$ cat src/rtl/instr_encoder_if.sv
// Request/response bundle between the program-load source and the RV32I encoder,
// and between the encoder and the instruction-memory writer.
interface instr_encoder_if #(
  parameter int ADDR_WIDTH = 10
);
  logic                  in_valid;
  logic                  in_ready;
  logic [2:0]            in_format;
  logic [6:0]            in_opcode;
  logic [2:0]            in_funct3;
  logic [6:0]            in_funct7;
  logic [4:0]            in_rd;
  logic [4:0]            in_rs1;
  logic [4:0]            in_rs2;
  logic [31:0]           in_imm;
  logic                  in_flush;
  logic                  out_valid;
  logic                  out_ready;
  logic [31:0]           out_instr;
  logic [ADDR_WIDTH-1:0] out_addr;
  logic                  out_err;
  logic                  addr_wrap;

  modport master (
    output in_valid, in_format, in_opcode, in_funct3, in_funct7,
           in_rd, in_rs1, in_rs2, in_imm, in_flush, out_ready,
    input  in_ready, out_valid, out_instr, out_addr, out_err, addr_wrap
  );

  modport slave (
    input  in_valid, in_format, in_opcode, in_funct3, in_funct7,
           in_rd, in_rs1, in_rs2, in_imm, in_flush, out_ready,
    output in_ready, out_valid, out_instr, out_addr, out_err, addr_wrap
  );
endinterface

$ cat src/rtl/instr_encoder.sv
// Packs instruction fields into RV32I words, tags them with a sequential word
// address and a range-error flag, and queues them in a 2-entry output buffer.
module instr_encoder #(
  parameter int                    ADDR_WIDTH = 10,
  parameter logic [ADDR_WIDTH-1:0] BASE_ADDR  = '0
) (
  input  logic           clk,
  input  logic           rstn,
  instr_encoder_if.slave bus
);

  typedef struct packed {
    logic [31:0]           instr;
    logic [ADDR_WIDTH-1:0] addr;
    logic                  err;
  } entry_t;

  localparam logic [31:0] NOP = 32'h0000_0013;

  entry_t                slot_q [2];
  entry_t                slot_d [2];
  logic [1:0]            count_q, count_d;
  logic [ADDR_WIDTH-1:0] addr_q, addr_d;
  logic                  wrap_q, wrap_d;

  logic        [31:0] enc_word;
  logic               enc_err;
  logic signed [31:0] imm_s;
  logic               is_shift;
  logic               push, pop;
  logic [1:0]         wr_idx;

  assign imm_s    = $signed(bus.in_imm);
  assign is_shift = (bus.in_funct3 == 3'b001) || (bus.in_funct3 == 3'b101);

  always_comb begin
    enc_word = NOP;
    enc_err  = 1'b0;
    case (bus.in_format)
      3'd0: enc_word = {bus.in_funct7, bus.in_rs2, bus.in_rs1, bus.in_funct3,
                        bus.in_rd, bus.in_opcode};
      3'd1: begin
        if (is_shift) begin
          enc_word = {bus.in_funct7, bus.in_imm[4:0], bus.in_rs1, bus.in_funct3,
                      bus.in_rd, bus.in_opcode};
          enc_err  = (imm_s < 0) || (imm_s > 32'sd31);
        end else begin
          enc_word = {bus.in_imm[11:0], bus.in_rs1, bus.in_funct3,
                      bus.in_rd, bus.in_opcode};
          enc_err  = (imm_s < -32'sd2048) || (imm_s > 32'sd2047);
        end
      end
      3'd2: begin
        enc_word = {bus.in_imm[11:5], bus.in_rs2, bus.in_rs1, bus.in_funct3,
                    bus.in_imm[4:0], bus.in_opcode};
        enc_err  = (imm_s < -32'sd2048) || (imm_s > 32'sd2047);
      end
      3'd3: begin
        enc_word = {bus.in_imm[12], bus.in_imm[10:5], bus.in_rs2, bus.in_rs1,
                    bus.in_funct3, bus.in_imm[4:1], bus.in_imm[11], bus.in_opcode};
        enc_err  = (imm_s < -32'sd4096) || (imm_s > 32'sd4094) || bus.in_imm[0];
      end
      3'd4: begin
        enc_word = {bus.in_imm[31:12], bus.in_rd, bus.in_opcode};
        enc_err  = (bus.in_imm[11:0] != 12'd0);
      end
      3'd5: begin
        enc_word = {bus.in_imm[20], bus.in_imm[10:1], bus.in_imm[11],
                    bus.in_imm[19:12], bus.in_rd, bus.in_opcode};
        enc_err  = (imm_s < -32'sd1048576) || (imm_s > 32'sd1048574) || bus.in_imm[0];
      end
      default: begin
        enc_word = NOP;
        enc_err  = 1'b1;
      end
    endcase
  end

  // in_ready depends only on registered occupancy, never on out_ready.
  assign bus.in_ready  = (count_q != 2'd2);
  assign bus.out_valid = (count_q != 2'd0);
  assign bus.out_instr = slot_q[0].instr;
  assign bus.out_addr  = slot_q[0].addr;
  assign bus.out_err   = slot_q[0].err;
  assign bus.addr_wrap = wrap_q;

  assign push   = bus.in_valid && bus.in_ready && !bus.in_flush;
  assign pop    = bus.out_valid && bus.out_ready && !bus.in_flush;
  assign wr_idx = pop ? (count_q - 2'd1) : count_q;

  always_comb begin
    slot_d[0] = slot_q[0];
    slot_d[1] = slot_q[1];
    count_d   = count_q;
    addr_d    = addr_q;
    wrap_d    = wrap_q;
    if (bus.in_flush) begin
      count_d = 2'd0;
      addr_d  = BASE_ADDR;
      wrap_d  = 1'b0;
    end else begin
      if (pop) begin
        slot_d[0] = slot_q[1];
        count_d   = count_q - 2'd1;
      end
      if (push) begin
        slot_d[wr_idx[0]] = '{instr: enc_word, addr: addr_q, err: enc_err};
        count_d           = wr_idx + 2'd1;
        addr_d            = addr_q + 1'b1;
        if (addr_q == '1) wrap_d = 1'b1;
      end
    end
  end

  always_ff @(posedge clk or negedge rstn) begin
    if (!rstn) begin
      slot_q[0] <= '0;
      slot_q[1] <= '0;
      count_q   <= 2'd0;
      addr_q    <= BASE_ADDR;
      wrap_q    <= 1'b0;
    end else begin
      slot_q[0] <= slot_d[0];
      slot_q[1] <= slot_d[1];
      count_q   <= count_d;
      addr_q    <= addr_d;
      wrap_q    <= wrap_d;
    end
  end

endmodule

$ cat src/flat_wrapper.sv
// flat-port wrapper written by rule: the top's interface ports become plain ports
module instr_encoder_flat 
#(
  parameter int                    ADDR_WIDTH = 10,
  parameter logic [ADDR_WIDTH-1:0] BASE_ADDR  = '0
)
  (clk, rstn, bus_in_valid, bus_in_format, bus_in_opcode, bus_in_funct3, bus_in_funct7, bus_in_rd, bus_in_rs1, bus_in_rs2, bus_in_imm, bus_in_flush, bus_out_ready, bus_in_ready, bus_out_valid, bus_out_instr, bus_out_addr, bus_out_err, bus_addr_wrap);
  instr_encoder_if #(.ADDR_WIDTH(ADDR_WIDTH)) bus_i ();
  input  logic clk;
  input  logic rstn;
  input wire logic [$bits(bus_i.in_valid)-1:0] bus_in_valid;
  input wire logic [$bits(bus_i.in_format)-1:0] bus_in_format;
  input wire logic [$bits(bus_i.in_opcode)-1:0] bus_in_opcode;
  input wire logic [$bits(bus_i.in_funct3)-1:0] bus_in_funct3;
  input wire logic [$bits(bus_i.in_funct7)-1:0] bus_in_funct7;
  input wire logic [$bits(bus_i.in_rd)-1:0] bus_in_rd;
  input wire logic [$bits(bus_i.in_rs1)-1:0] bus_in_rs1;
  input wire logic [$bits(bus_i.in_rs2)-1:0] bus_in_rs2;
  input wire logic [$bits(bus_i.in_imm)-1:0] bus_in_imm;
  input wire logic [$bits(bus_i.in_flush)-1:0] bus_in_flush;
  input wire logic [$bits(bus_i.out_ready)-1:0] bus_out_ready;
  output wire logic [$bits(bus_i.in_ready)-1:0] bus_in_ready;
  output wire logic [$bits(bus_i.out_valid)-1:0] bus_out_valid;
  output wire logic [$bits(bus_i.out_instr)-1:0] bus_out_instr;
  output wire logic [$bits(bus_i.out_addr)-1:0] bus_out_addr;
  output wire logic [$bits(bus_i.out_err)-1:0] bus_out_err;
  output wire logic [$bits(bus_i.addr_wrap)-1:0] bus_addr_wrap;
  assign bus_i.in_valid = bus_in_valid;
  assign bus_i.in_format = bus_in_format;
  assign bus_i.in_opcode = bus_in_opcode;
  assign bus_i.in_funct3 = bus_in_funct3;
  assign bus_i.in_funct7 = bus_in_funct7;
  assign bus_i.in_rd = bus_in_rd;
  assign bus_i.in_rs1 = bus_in_rs1;
  assign bus_i.in_rs2 = bus_in_rs2;
  assign bus_i.in_imm = bus_in_imm;
  assign bus_i.in_flush = bus_in_flush;
  assign bus_i.out_ready = bus_out_ready;
  assign bus_in_ready = bus_i.in_ready;
  assign bus_out_valid = bus_i.out_valid;
  assign bus_out_instr = bus_i.out_instr;
  assign bus_out_addr = bus_i.out_addr;
  assign bus_out_err = bus_i.out_err;
  assign bus_addr_wrap = bus_i.addr_wrap;
  instr_encoder #(.ADDR_WIDTH(ADDR_WIDTH), .BASE_ADDR(BASE_ADDR)) u_core (.clk(clk), .rstn(rstn), .bus(bus_i));
endmodule
$ cat config.mk
export PLATFORM = asap7
export DESIGN_NAME = instr_encoder_flat
export DESIGN_NICKNAME = d
export VERILOG_FILES = /design/src/rtl/instr_encoder_if.sv /design/src/rtl/instr_encoder.sv /design/src/flat_wrapper.sv
export SDC_FILE = /design/constraint.sdc
export NUM_CORES = 1
export LEC_CHECK = 0
export BUFFER_PORTS_ARGS = -buffer_cell BUFx4_ASAP7_75t_R
export CAP_MARGIN = 20
export CORE_ASPECT_RATIO = 0.9
export CORE_UTILIZATION = 46
export CORNER = WC
export CTS_CLUSTER_SIZE = 8
export DETAILED_ROUTE_END_ITERATION = 8
export GPL_TIMING_DRIVEN = 0
export MAX_ROUTING_LAYER = M5
export PLACE_DENSITY_LB_ADDON = 0.05
export REMOVE_ABC_BUFFERS = 1
export SLEW_MARGIN = 20
export SYNTH_ARGS = -nofsm -noshare
export SYNTH_HDL_FRONTEND = slang
export SYNTH_SLANG_ARGS = --single-unit
export TNS_END_PERCENT = 1
$ cat constraint.sdc
# times in ps, capacitances in fF
create_clock -name clk -period 740 [get_ports clk]
set_input_delay 74 -clock clk [delete_from_list [all_inputs] [get_ports clk]]
set_output_delay 74 -clock clk [all_outputs]
set_load 2 [all_outputs]
# Word-level counts from Yosys, hierarchy flattened
# Cells that the tools add are included.
op_classes:
  add_sub_neg: 3
  n_lt_le_gt_ge: 10
  n_eq_ne: 9
  muxes: 18
  bitwise: 2
  n_reduce_logical: 20
op_table:
  columns: ["cell", "n"]
  rows:
  - ["32-bit case mux with 6 select lines", 1]
  - ["43-bit two-way mux", 3]
  - ["86-bit bitwise mux", 1]
  - ["86-bit two-way mux", 1]
  - ["43-bit demux with 1-bit select", 1]
  - ["32-bit by 12-bit > comparator with 1-bit output (second input constant)", 1]
  - ["32-bit by 13-bit > comparator with 1-bit output (second input constant)", 1]
  - ["32-bit by 21-bit > comparator with 1-bit output (second input constant)", 1]
  - ["32-bit by 6-bit > comparator with 1-bit output (second input constant)", 1]
  - ["32-bit by 1-bit < comparator with 1-bit output (second input constant)", 1]
  - ["32-bit by 12-bit < comparator with 1-bit output (second input constant)", 1]
  - ["32-bit by 13-bit < comparator with 1-bit output (second input constant)", 1]
  - ["32-bit by 21-bit < comparator with 1-bit output (second input constant)", 1]
  - ["32-bit two-way mux", 1]
  - ["10-bit two-way mux", 2]
  - ["12-bit nonzero test", 1]
  - ["10-bit by 1-bit adder with 10-bit output (second input constant)", 1]
  - ["10-bit == test (second input constant)", 1]
  - ["3-bit == test (second input constant)", 3]
  - ["1-bit logical OR", 7]
  - ["3-bit by 1-bit == test with 1-bit output (second input constant)", 2]
  - ["3-bit by 2-bit == test with 1-bit output (second input constant)", 2]
  - ["2-bit two-way mux", 3]
  - ["1-bit case mux with 6 select lines", 1]
  - ["other kinds (13)", 23]
word_totals:
  reg_bits: 99
  input_bits: 72
  out_inout_bits: 46
  elab_cells: 71

# Logic depth before layout (Yosys ltp)
# Gate-level depths: netlist (run 1).
logic_depth:
  word_depth: 11
  ltp_mapped: 8
  depth_no_buf: 6

# Worst setup path after synthesis (run 1)
# No wires, ideal clock.
synth_timing:
  kind: "reg2reg"
  startpoint: "reg u_core.count_q[1]"
  endpoint: "reg u_core.wrap_q (netlist: u_core.bus.addr_wrap)"
  setup_ps: 37.1
  t_arrival_ps: 392.9
  t_required_ps: 702.9
  path_slack_ps: 310.0
  path_stages_with_launch: 7
  n_path_buf: 0
  synth_period_minus_slack_ps: 430.0
  path_cell_list: "DFFASRHQNx1 > INVx2 > AO211x2 > OR3x1 > OR4x1 > OR3x1 > AOI21x1"
synth_between:
  elab_chain_cells: 5
synth_rtl:
  columns: ["element", "line", "rtl"]
  rows:
  - ["start, declared", "instr_encoder.sv:22", "logic [1:0] count_q, count_d;"]
  - ["start signal, assigned", "instr_encoder.sv:125", "count_q <= count_d;"]
  - ["2-bit inequality test", "instr_encoder.sv:80", "assign bus.in_ready = (count_q != 2'd2);"]
  - ["1-bit logical AND (2 in a row)", "instr_encoder.sv:87", "assign push = bus.in_valid && bus.in_ready && !bus.in_flush;"]
  - ["2-bit nonzero test (no line)", null, null]
  - ["2-bit AND reduction (no line)", null, null]
  - ["end signal, assigned", "instr_encoder.sv:127", "wrap_q <= wrap_d;"]
  - ["end, declared", "instr_encoder.sv:24", "logic wrap_q, wrap_d;"]
# Every way passes these cells.
# A chain may end at the register's enable or synchronous reset.

# Worst setup path after layout (run 1)
layout_timing:
  startpoint: "reg u_core.count_q[0]"
  endpoint: "reg u_core.slot_q, in the netlist u_core.bus.out_instr[21]"
layout_between:
  elab_chain_cells: 11
  elab_cells_between_ends: 18
  classes_between: "add/sub (1); order compare (2); eq/ne (1); mux (7); bitwise (1); reduce/logical (6)"
layout_rtl:
  columns: ["element", "line", "rtl"]
  rows:
  - ["parallel branches: the longest is 10 deep, another holds 2-bit by 1-bit subtractor with 2-bit output", null, null]
  - ["86-bit two-way mux *", "instr_encoder.sv:106", "if (push) begin"]
  - ["end, declared", "instr_encoder.sv:20", "entry_t slot_q [2];"]
# Every way passes the cells marked *. The select of a mux whose other input is x is not followed.

==> results of run 1 <==
per-stage QoR:
step	std cells	worst slack (ps)	setup TNS (ps)	hold slack, ps
after CTS	881	162	0	12.4
after global routing	883	146	0	9.04
after global placement	832	-251	-15234	83.9
after detailed placement	864	136	0	81.3
final	883	162	0	15.1
after floorplan	623	-73.4	-2989	45.8
state kept, by name (all words and copies together) (netlist names):
register              flops
u_core.addr_q            10
u_core.bus.addr_wrap      1
u_core.bus.out_addr      10
u_core.bus.out_err        1
u_core.bus.out_instr     32
u_core.count_q            2
u_core.slot_q            43
cell families after synthesis:
| group | count (synthesis) | share of synthesized area [%] |
|---|---|---|
| AO/OA/AOI/OAI | 192 | 25.3 |
| other | 1 | 0.0527 |
| flip-flops | 99 | 45.2 |
| XOR/XNOR | 5 | 0.966 |
| buffers and inverters | 144 | 10.8 |
| AND/OR/NAND/NOR | 160 | 17.7 |
cells in the mapped netlist:
| master | number |
|---|---|
| AND2x2 | 14 |
| AND2x4 | 1 |
| AND3x1 | 20 |
| AND3x2 | 1 |
| AND4x1 | 10 |
| AND4x2 | 1 |
| AO211x2 | 2 |
| AO21x1 | 58 |
| AO21x2 | 1 |
| AO221x1 | 2 |
| AO222x2 | 7 |
| AO22x1 | 19 |
| AO32x1 | 2 |
| AOI211x1 | 1 |
| AOI21x1 | 3 |
| BUFx2 | 67 |
| BUFx3 | 3 |
| BUFx4f | 2 |
| BUFx5 | 1 |
| BUFx6f | 3 |
| DFFASRHQNx1 | 99 |
| INVx1 | 66 |
| INVx2 | 1 |
| INVx3 | 1 |
| NAND2x1 | 85 |
| NAND2x2 | 1 |
| NAND3x1 | 2 |
| NOR2x1 | 1 |
| NOR3x1 | 1 |
| OA211x2 | 39 |
| OA21x2 | 52 |
| OAI21x1 | 6 |
| OR2x2 | 1 |
| OR3x1 | 10 |
| OR3x2 | 1 |
| OR4x1 | 9 |
| OR5x1 | 2 |
| TIEHIx1 | 1 |
| XNOR2x2 | 5 |
routing by layer:
layer	up-vias	wire [µm]	share of wire [%]
M6	0	0	0
M5	0	97	5.1
M1	2298	-	-
M4	83	171	9.0
M7	-	0	0
M2	3518	742	39
M3	385	884	47
area by class of cell:
class | instances | area [µm²]
Fill cell | 963 | 72.7
Inverter | 68 | 3.02
Tie cell | 99 | 4.33
Clock buffer | 11 | 1.20
Multi-Input combinational cell | 357 | 36.5
Timing Repair Buffer | 155 | 17.0
Sequential cell | 99 | 37.5
Tap cell | 92 | 2.68
Clock inverter | 2 | 0.160
how the worst max path moves through the flow:
stage	startpoint	end	slack [ps]	cells after the start
floorplan	u_core.count_q[0]	u_core.bus.out_err	-73	4
global placement	bus_in_flush	u_core.bus.out_instr[23]	-251	5
detailed placement	bus_in_flush	u_core.bus.out_instr[24]	136	10
CTS	u_core.count_q[0]	u_core.bus.out_instr[24]	162	9
global route	u_core.count_q[0]	u_core.bus.out_instr[24]	146	9
finish	u_core.count_q[0]	u_core.bus.out_instr[21]	162	9
critical path, delay by kind of cell (launching register included):
kind                   cells  cell delay (ps)
AOI/OAI and AO/OA          2               89
buffers and inverters      4              173
DFF                        1              149
and+or+nand+nor            3              153
report_power, final:
part	internal (mW)	switching [mW]	total, mW
registers	0.145	0.0168	0.162
logic	0.0785	0.0554	0.135
clock network	0.0237	0.0383	0.0619
==> impl_results.md, run 1 <==
* Final ANT Viol Nets at 0
* Die Ht at 14.7 µm
* Slew margin rel. at 48.3%
* Crit end category: flip-flop
* Tmin final at 578 ps
* Yosys cell types at 39
* Top cell by count, worst path: BUFx4f
* Fmax at 1730 MHz
* FP Rows at 46
* FF-to-FF setup slack at 162 ps
* Max Cap Viol at 0
* Gpl congestion at 0.613
* Setup Skew at 7.70 ps
* Period Utilization, post-route at 78.1%
* Most frequent cells in the layout: 125 x BUFx4, 99 x DFFASRHQNx1, 99 x TIEHIx1, 85 x NAND2x1, 66 x INVx1
* Root buffer cell: BUFx4
* Initial Util at 47.4%
* Core Util, Final at 58.5%
* CTS Hold Bufs at 4
* Hold path depth at 3
* Crit start category: flip-flop
* Iteration-0 DRC Markers at 204
* Area grow syn2layout at 23.3%
* Setup Buffers After CTS at 0
* Global route overflow at 0
* Die W at 16.2 µm
* TritonCTS clock tree: built
* Fin. max-slew vios at 0
* Share of layout cells above drive strength 1 at 37.4%
* Clock sinks at 99
* DR DRC count at 0
* Most common cell after layout, fill and taps aside: BUFx4
* Data arrival, critical path at 670 ps
* Synth area leaders: DFFASRHQNx1 45%, NAND2x1 9.0%, OA21x2 6.4%, AO21x1 6.1%, BUFx2 5.9%
* Core Box Area at 175 µm²
* Worst Setup Path Type: reg -> reg
* Avg WL per Cell at 2.15 µm
* Tot Pwr at 0.358 mW
* Crit-path max FO at 9
* First-pass GRT wire length at 2980 µm
* Grt M2 use at 22.7%
* Post-synth top area share at 45.2%
* Most Crowded Layer GR: M2
* Vias in the first global route at 5921
* Peak supply drop at 0.00121 V
* Synth warn at 1
* CP required at 833 ps
* Design Area, Final at 102 µm²
* Avg Inst Size Synth at 0.138 µm²
* Reg2Reg Depth at 9
* Hold endpoint: u_core.bus.addr_wrap
* M3 Resource Use GR at 18.7%
* RSZ-0062 raised after global routing: no
* Largest net degree at the start of global routing at 45
* Num ports at 118
* Slowest cell on crit path: DFFASRHQNx1
* Clock-pin slew on the worst setup and hold paths at 42 ps
* Num CTS Buffers at 9
* Die area at 238 µm²
* Nets at 861
* Pwr dens at 3500 nW/µm²
* FF-to-FF End: u_core.bus.out_instr[21]
* Post-Place Cell Area at 100 µm²
* LEAKAGE at 1050 nW
* Synthesized flop and latch total at 99
* WL final at 1900 µm
* Final setup fails at 0
* H-tree levels at 3
* Crit-path max cell delay at 149 ps
* Measured slew at the worst slew-check pin at 165 ps
* Worst-Skew Late Latency at 96 ps
* M4 Use GR at 3.09%
* Post-Syn Area at 83.0 µm²
* Resized cells post-CTS at 0
* Worst Hold Class: in -> reg
* Vias per cell at 7.12
* Port bufs at 117
* Status: finished clean
* Reg-to-reg startpoint: u_core.count_q[0]
* HP Start: bus_in_flush
* All-layer global routing usage at 12.7%
* Via count at 6284
* Final Hold Viols at 0
* HPWL Detailed at 1440 µm
* Drt pass-1 iters at 4
* Part of the Yosys area used for sequential elements at 45.2%
* Longest Clk Path Bufs at 2
* Mapped Cells at 601
* Yosys top cell by area: DFFASRHQNx1
* Critical-path cell list: NAND2x2 > AND3x1 > BUFx6f > BUFx4f > BUFx4f > BUFx4f > NAND2x1 > OA211x2 > AO21x1
* Antenna cells at 0
(Power assumes the default switching activity.)
==> run 2: changes to the inputs <==
- ABC_AREA: not set -> 1
- clock period: 740 -> 595 ps (I/O delays scaled with it)
==> run 2 against run 1 <==
Compared with the run above: sequential cell count unchanged; utilization decreased by 1.8 points; die area increased by 6.6%; hold slack got worse by 0.31 ps; clock skew decreased by 0.28 ps; maximum frequency increased by 1.7%; via count increased by 4.3%; non-clock buffer count decreased by 15; first-iteration DRC count decreased by 43%; global-route usage decreased by 0.12 points; power increased by 26%; register-to-register slack got worse by 140 ps; highest routed layer unchanged.
==> impl_results.md, run 2 <==
* All-layer global routing usage at 12.6% (was 12.7%)
* Top-count cell post-synth: DFFASRHQNx1 (unchanged)
* RSZ-0062 raised after global routing: no (unchanged)
* Clock sinks at 99 (unchanged)
* Die W at 16.7 µm (was 16.2 µm)
* First-pass GRT wire length at 3150 µm (was 2980 µm)
* Tmin final at 568 ps (was 578 ps)
* Nets at 929 (was 861)
* Post-synth top area share at 42.0% (was 45.2%)
* Iteration-0 DRC Markers at 116 (was 204)
* Clock-pin slew on the worst setup and hold paths at 47 ps (was 42 ps)
* WL final at 1980 µm (was 1900 µm)
* HP Start: bus_in_opcode[3] (was bus_in_flush)
* HPWL Detailed at 1470 µm (was 1440 µm)
* Design Area, Final at 107 µm² (was 102 µm²)
* Synth warn at 1 (unchanged)
* Commonest cells in the netlist: 99 x DFFASRHQNx1, 94 x NOR2x1, 93 x INVx1 (was 99 x DFFASRHQNx1, 85 x NAND2x1, 67 x BUFx2)
* Most common cell after layout, fill and taps aside: BUFx4 (unchanged)
* CP required at 665 ps (was 833 ps)
* Measured slew at the worst slew-check pin at 194 ps (was 165 ps)
* H-tree levels at 3 (unchanged)
* Worst-Skew Late Latency at 99 ps (was 96 ps)
* FFs w/ async S/R, synth at 100% (unchanged)
* Post-Layout Cell Count at 958 (was 883)
* Via count at 6557 (was 6284)
* Tot Pwr at 0.452 mW (was 0.358 mW)
* Top FF cell, synth: DFFASRHQNx1 (unchanged)
* Crit-path max FO at 21 (was 9)
* Final ANT Viol Nets at 0 (unchanged)
* Final setup fails at 0 (unchanged)
* Avg WL per Cell at 2.07 µm (was 2.15 µm)
* Peak supply drop at 0.00148 V (was 0.00121 V)
* Reg-to-reg startpoint: u_core.count_q[0] (unchanged)
* Initial Util at 47.1% (was 47.4%)
* Largest reg by FF count: u_core.slot_q (unchanged)
* Core Box Area at 190 µm² (was 175 µm²)
* Worst Hold Class: in -> reg (unchanged)
* Yosys cell types at 34 (was 39)
* Fmax at 1760 MHz (was 1730 MHz)
* Die Ht at 15.2 µm (was 14.7 µm)
* DR DRC count at 0 (unchanged)
* Part of the Yosys area used for sequential elements at 42.0% (was 45.2%)
* Fill cells at 1071 (was 963)
* Gpl congestion at 0.594 (was 0.613)
* FF-to-FF setup slack at 27 ps (was 162 ps)
* Synthesized flop and latch total at 99 (unchanged)
* Hold endpoint: u_core.slot_q[14] (was u_core.bus.addr_wrap)
* Period Utilization, post-route at 95.5% (was 78.1%)
* Setup Skew at 7.41 ps (was 7.70 ps)
* Pwr dens at 4210 nW/µm² (was 3500 nW/µm²)
* Fin. max-slew vios at 0 (unchanged)
* Die area at 254 µm² (was 238 µm²)
* Data arrival, critical path at 638 ps (was 670 ps)
* TritonCTS clock tree: built (unchanged)
* Crit end category: flip-flop (unchanged)
* Slew margin rel. at 39.3% (was 48.3%)
* Mapped Cells at 685 (was 601)
* Most frequent cells in the layout: 125 x BUFx4, 99 x DFFASRHQNx1, 99 x TIEHIx1, 94 x NOR2x1, 92 x INVx1 (was 125 x BUFx4, 99 x DFFASRHQNx1, 99 x TIEHIx1, 85 x NAND2x1, 66 x INVx1)
* Post-Syn Area at 89.3 µm² (was 83.0 µm²)
* Antenna cells at 0 (unchanged)
* Crit start category: flip-flop (unchanged)
* Worst Setup Path Type: reg -> reg (unchanged)
* Max reg flops at 43 (unchanged)
* FP Rows at 48 (was 46)
* Yosys top cell by area: DFFASRHQNx1 (unchanged)
* Status: finished clean (unchanged)
* Hold Slack at 14.8 ps (was 15.1 ps)
* FF-to-FF End: u_core.bus.out_instr[27] (was u_core.bus.out_instr[21])
* Max Cap Viol at 0 (unchanged)
* Vias per cell at 6.84 (was 7.12)
* Drt pass-1 iters at 4 (unchanged)
* Hold path depth at 3 (unchanged)
* Reg2Reg Depth at 8 (was 9)
* Vias in the first global route at 6245 (was 5921)
* Placed instance count at 929 (was 864)
* Post-Place Cell Area at 105 µm² (was 100 µm²)
* Share of layout cells above drive strength 1 at 25.4% (was 37.4%)
* Longest Clk Path Bufs at 2 (unchanged)
* Num ports at 118 (unchanged)
* LEAKAGE at 1070 nW (was 1050 nW)
* Num CTS Buffers at 9 (unchanged)
* Avg Inst Size Synth at 0.130 µm² (was 0.138 µm²)
* Largest net degree at the start of global routing at 47 (was 45)
* Area grow syn2layout at 20.3% (was 23.3%)
* Synth area leaders: DFFASRHQNx1 42%, NOR2x1 9.2%, AO21x1 5.5%, BUFx2 5.3%, AND3x1 4.7% (was DFFASRHQNx1 45%, NAND2x1 9.0%, OA21x2 6.4%, AO21x1 6.1%, BUFx2 5.9%)
* Area of the multi-input gates at 41.1 µm² (was 36.5 µm²)
* FF+latch area at 37.5 µm² (unchanged)
* Final Hold Viols at 0 (unchanged)
* Global route overflow at 0 (unchanged)
* Root buffer cell: BUFx4 (unchanged)
* Port bufs at 117 (unchanged)
==> run 2: logic make-up (layout without fill, tap and decap cells) <==
group / after synthesis / after routing / share of synthesized area [%]
DFF: 99 / 99 / 42.0
xor gates and xnor gates: 1 / 1 / 0.180
buffers and inverters: 176 / 255 / 11.9
and+or+nand+nor: 233 / 233 / 23.8
AOI/OAI and AO/OA: 175 / 175 / 22.0
other: 1 / 99 / 0.0490
==> run 2: what timing repair did <==
item	in CTS	in global routing
endpoints found under the setup margin	39	0
gates resized for setup	2	0
hold buffers	7	1
setup buffers	5	0
endpoints found under the hold margin	56	1
==> run 2: per-layer routing <==
| metal | routed length (µm) | part of all wire, % | track usage [%] |
|---|---|---|---|
| M7 | 0 | 0 | - |
| M6 | 0 | 0 | - |
| M3 | 952 | 48 | 18.9 |
| M2 | 787 | 40 | 22.7 |
| M4 | 184 | 9.3 | 3.02 |
| M5 | 61 | 3.1 | 2.63 |
==> run 2: worst max-delay path, cell delays in order (launching register included) <==
cell and delay, ps:
DFFASRHQNx1 112, NAND2x1 53, AND2x4 69, INVx4 55
BUFx12f 49, AND2x2 86, INVx2 39, OA21x2 46
NAND2x1 17
==> run 2: how the worst max path moves through the flow <==
stage,startpoint,end
floorplan,bus_in_flush,u_core.bus.out_err
detailed placement,bus_in_flush,u_core.bus.out_err
finish,u_core.count_q[0],u_core.bus.out_instr[27]
global route,u_core.count_q[0],u_core.bus.out_instr[27]
global placement,bus_in_flush,u_core.bus.out_err
CTS,u_core.count_q[0],u_core.bus.out_instr[27]
==> run 2: through the flow <==
| step | util [%] | TNS [ps] | worst slack, ps |
|---|---|---|---|
| 2_1_floorplan | - | -1949 | -87.9 |
| 3_3_place_gp | 53.9 | -15650 | -290 |
| 3_5_place_dp | 55.2 | -3990 | -156 |
| 4_1_cts | 56.6 | 0 | 26.0 |
| 5_1_grt | 56.6 | 0 | 4.74 |
| 6_report | 56.6 | 0 | 27.0 |
==> run 2: final cells by class <==
type                       count  area share (%)
multi-input combinational    409            38.3
sequential                    99            34.9
timing repair buffer         140            14.3
inverter                      99            4.19
tie                           99            4.03
tap                           96            2.61
clock buffer                  11            1.21
clock inverter                 5           0.489
==> run 2: report_power, final <==
part / internal (mW) / leakage [nW] / switching (mW)
clock network: 0.0359 / 31.6 / 0.0574
logic: 0.0874 / 820 / 0.0817
registers: 0.171 / 216 / 0.0178
==> run 3: changes to the inputs <==
- BUFFER_PORTS_ARGS: -buffer_cell BUFx4_ASAP7_75t_R -> not set
- DONT_BUFFER_PORTS: not set -> 1
==> run 3 against run 2 <==
Compared with the run above: critical path type unchanged; register-to-register slack is essentially flat; wire length rose by 0.55%; setup slack better by 0.50 ps; sequential cell count unchanged.
==> impl_results.md, run 3 (synthesized netlist as in run 2, its figures left out) <==
* Status: finished clean (unchanged)
* Worst Setup Path Type: reg -> reg (unchanged)
* Final Hold Viols at 0 (unchanged)
* TritonCTS clock tree: built (unchanged)
* Seq pwr share at 46.6% (was 41.8%)
* Pwr dens at 4030 nW/µm² (was 4210 nW/µm²)
* Crit-path max FO at 28 (was 21)
* Initial Util at 47.1% (unchanged)
* Switch share at 36.2% (was 34.7%)
* Gpl congestion at 0.622 (was 0.594)
* LEAKAGE at 904 nW (was 1070 nW)
* Post-Layout Cell Count at 904 (was 958)
* Slowest cell on crit path: DFFASRHQNx1 (unchanged)
* Setup Skew at 7.30 ps (was 7.41 ps)
* Fmax at 1760 MHz (about the same)
* Critical-path cell list: INVx2 > OR2x2 > NAND2x1 > OAI21x1 > BUFx3 > NOR2x2 > BUFx10 > BUFx6f > INVx4 > AND2x2 > AOI21x1 (was NAND2x1 > AND2x4 > INVx4 > BUFx12f > AND2x2 > INVx2 > OA21x2 > NAND2x1)
* Vias in the first global route at 5852 (was 6245)
* Slew margin rel. at 37.4% (was 39.3%)
* P_sw at 0.146 mW (was 0.157 mW)
* Core Box Area at 190 µm² (unchanged)
* Tmin final at 568 ps (about the same)
* Fin. max-slew vios at 0 (unchanged)
* All-layer global routing usage at 12.5% (was 12.6%)
* Die W at 16.7 µm (unchanged)
* FP Rows at 48 (unchanged)
* Vias per cell at 7.01 (was 6.84)
* Num ports at 118 (unchanged)
* Global route overflow at 0 (unchanged)
* Port bufs at 0 (was 117)
* Comb pwr share at 33.2% (was 37.6%)
* Area grow syn2layout at 12.1% (was 20.3%)
* Die Ht at 15.2 µm (unchanged)
* Die area at 254 µm² (unchanged)
* Final ANT Viol Nets at 0 (unchanged)
* DR DRC count at 0 (unchanged)
* Antenna cells at 0 (unchanged)
* Placed instance count at 812 (was 929)
* Crit-path leading delay family: buffers and inverters (was simple AND/OR/NAND/NOR gates)
* First-pass GRT wire length at 3080 µm (was 3150 µm)
* Setup TNS at 0 ps (unchanged)
* Via count at 6334 (was 6557)
* Max reg flops at 43 (unchanged)
* Clock-pin slew on the worst setup and hold paths at 44 ps (was 47 ps)
* WL final at 2000 µm (was 1980 µm)
* Longest Clk Path Bufs at 2 (unchanged)
* Period Utilization, post-route at 95.4% (was 95.5%)
* Worst Hold Class: in -> reg (unchanged)
* CP bufs+invs at 5 (was 3)
* Max Cap Viol at 0 (unchanged)
* Data arrival, critical path at 638 ps (about the same)
* Root buffer cell: BUFx4 (unchanged)
* Largest net degree at the start of global routing at 100 (was 47)
* Nets at 876 (was 929)
* Worst-Skew Late Latency at 99 ps (about the same)
* Share of layout cells above drive strength 1 at 20.4% (was 25.4%)
* Internal power at 0.257 mW (was 0.294 mW)
* Most frequent cells in the layout: 99 x DFFASRHQNx1, 99 x TIEHIx1, 94 x NOR2x1, 92 x INVx1, 74 x BUFx2 (was 125 x BUFx4, 99 x DFFASRHQNx1, 99 x TIEHIx1, 94 x NOR2x1, 92 x INVx1)
* Peak supply drop at 0.00148 V (about the same)
* Avg WL per Cell at 2.21 µm (was 2.07 µm)
* Clock network fraction of total power at 20.2% (was 20.7%)
* Num CTS Buffers at 9 (unchanged)
* CP required at 666 ps (was 665 ps)
* HPWL Detailed at 1400 µm (was 1470 µm)
* Clock sinks at 99 (unchanged)
* Crit-path max cell delay at 109 ps (was 112 ps)
* Drt pass-1 iters at 3 (was 4)
* Measured slew at the worst slew-check pin at 200 ps (was 194 ps)
* H-tree levels at 3 (unchanged)
* Crit end category: flip-flop (unchanged)
* Final setup fails at 0 (unchanged)
* Core Util, Final at 52.8% (was 56.6%)
* Iteration-0 DRC Markers at 191 (was 116)
* Largest reg by FF count: u_core.slot_q (unchanged)
* Crit start category: flip-flop (unchanged)
* RSZ-0062 raised after global routing: no (unchanged)
run 3: cell count changes in the layout (fill, tap and decap cells not counted), sizes merged:
cell / delta
CKINVDC: +1
BUF: -54
INV: -1
run 3: area by class of cell:
cell class / count / area [µm²]
Inverter: 99 / 4.51
Sequential cell: 99 / 37.5
Clock inverter: 5 / 0.671
Tie cell: 99 / 4.33
Tap cell: 96 / 2.80
Fill cell: 1033 / 89.6
Multi-Input combinational cell: 409 / 41.2
Timing Repair Buffer: 87 / 8.06
Clock buffer: 10 / 0.991
run 3: tightest hold or removal path, cell delays in order:
cell and delay [ps]:
AOI221x1 19, NOR2x1 15, OR3x1 40
run 3: layer usage:
layer / wire (µm) / vias up / GRT usage, %
M2: 778 / 3489 / 22.5
M4: 227 / 67 / 4.26
M5: 65 / 0 / 2.16
M3: 924 / 426 / 18.2
M7: 0 / - / -
M1: - / 2352 / -
M6: 0 / 0 / -
run 3: final timing paths:
path                              startpoint  cells past startpoint                        to  slack, ps
setup / recovery           u_core.count_q[0]                     11         u_core.slot_q[37]         27
hold / removal                bus_in_imm[23]                      3  u_core.bus.out_instr[23]          9
setup reg to reg           u_core.count_q[0]                     11         u_core.slot_q[37]         27
hold reg to reg            u_core.slot_q[40]                      1         u_core.slot_q[40]         80
max in group asynchronous               rstn                      6         u_core.slot_q[28]        424
min in group asynchronous               rstn                      4   u_core.bus.out_instr[6]         19
run 3: what timing repair did:
action | 4_1_cts | 5_1_grt
endpoints found under the hold margin | 148 | 26
pin swaps | 2 | 0
hold buffers | 63 | 7
setup endpoints to repair | 40 | 4
setup buffers | 5 | 0
run 3: through the flow:
step	hold WS [ps]	area [µm²]	power, mW	setup slack (ps)
2_1_floorplan	31.3	87.4	0.297	-87.9
3_3_place_gp	34.6	90.2	0.311	-258
3_5_place_dp	34.4	92.1	0.314	-87.5
4_1_cts	0.215	98.9	0.405	19.1
5_1_grt	3.96	100	0.420	2.84
6_report	9.14	100	0.404	27.5
run 3: power groups by stage:
stage	clock, mW	combinational [mW]	sequential, mW
floorplan	0	0.106	0.190
global placement	0	0.119	0.192
global route	0.0877	0.142	0.190
detailed placement	0	0.122	0.192
finish	0.0814	0.134	0.188
CTS	0.0833	0.133	0.188
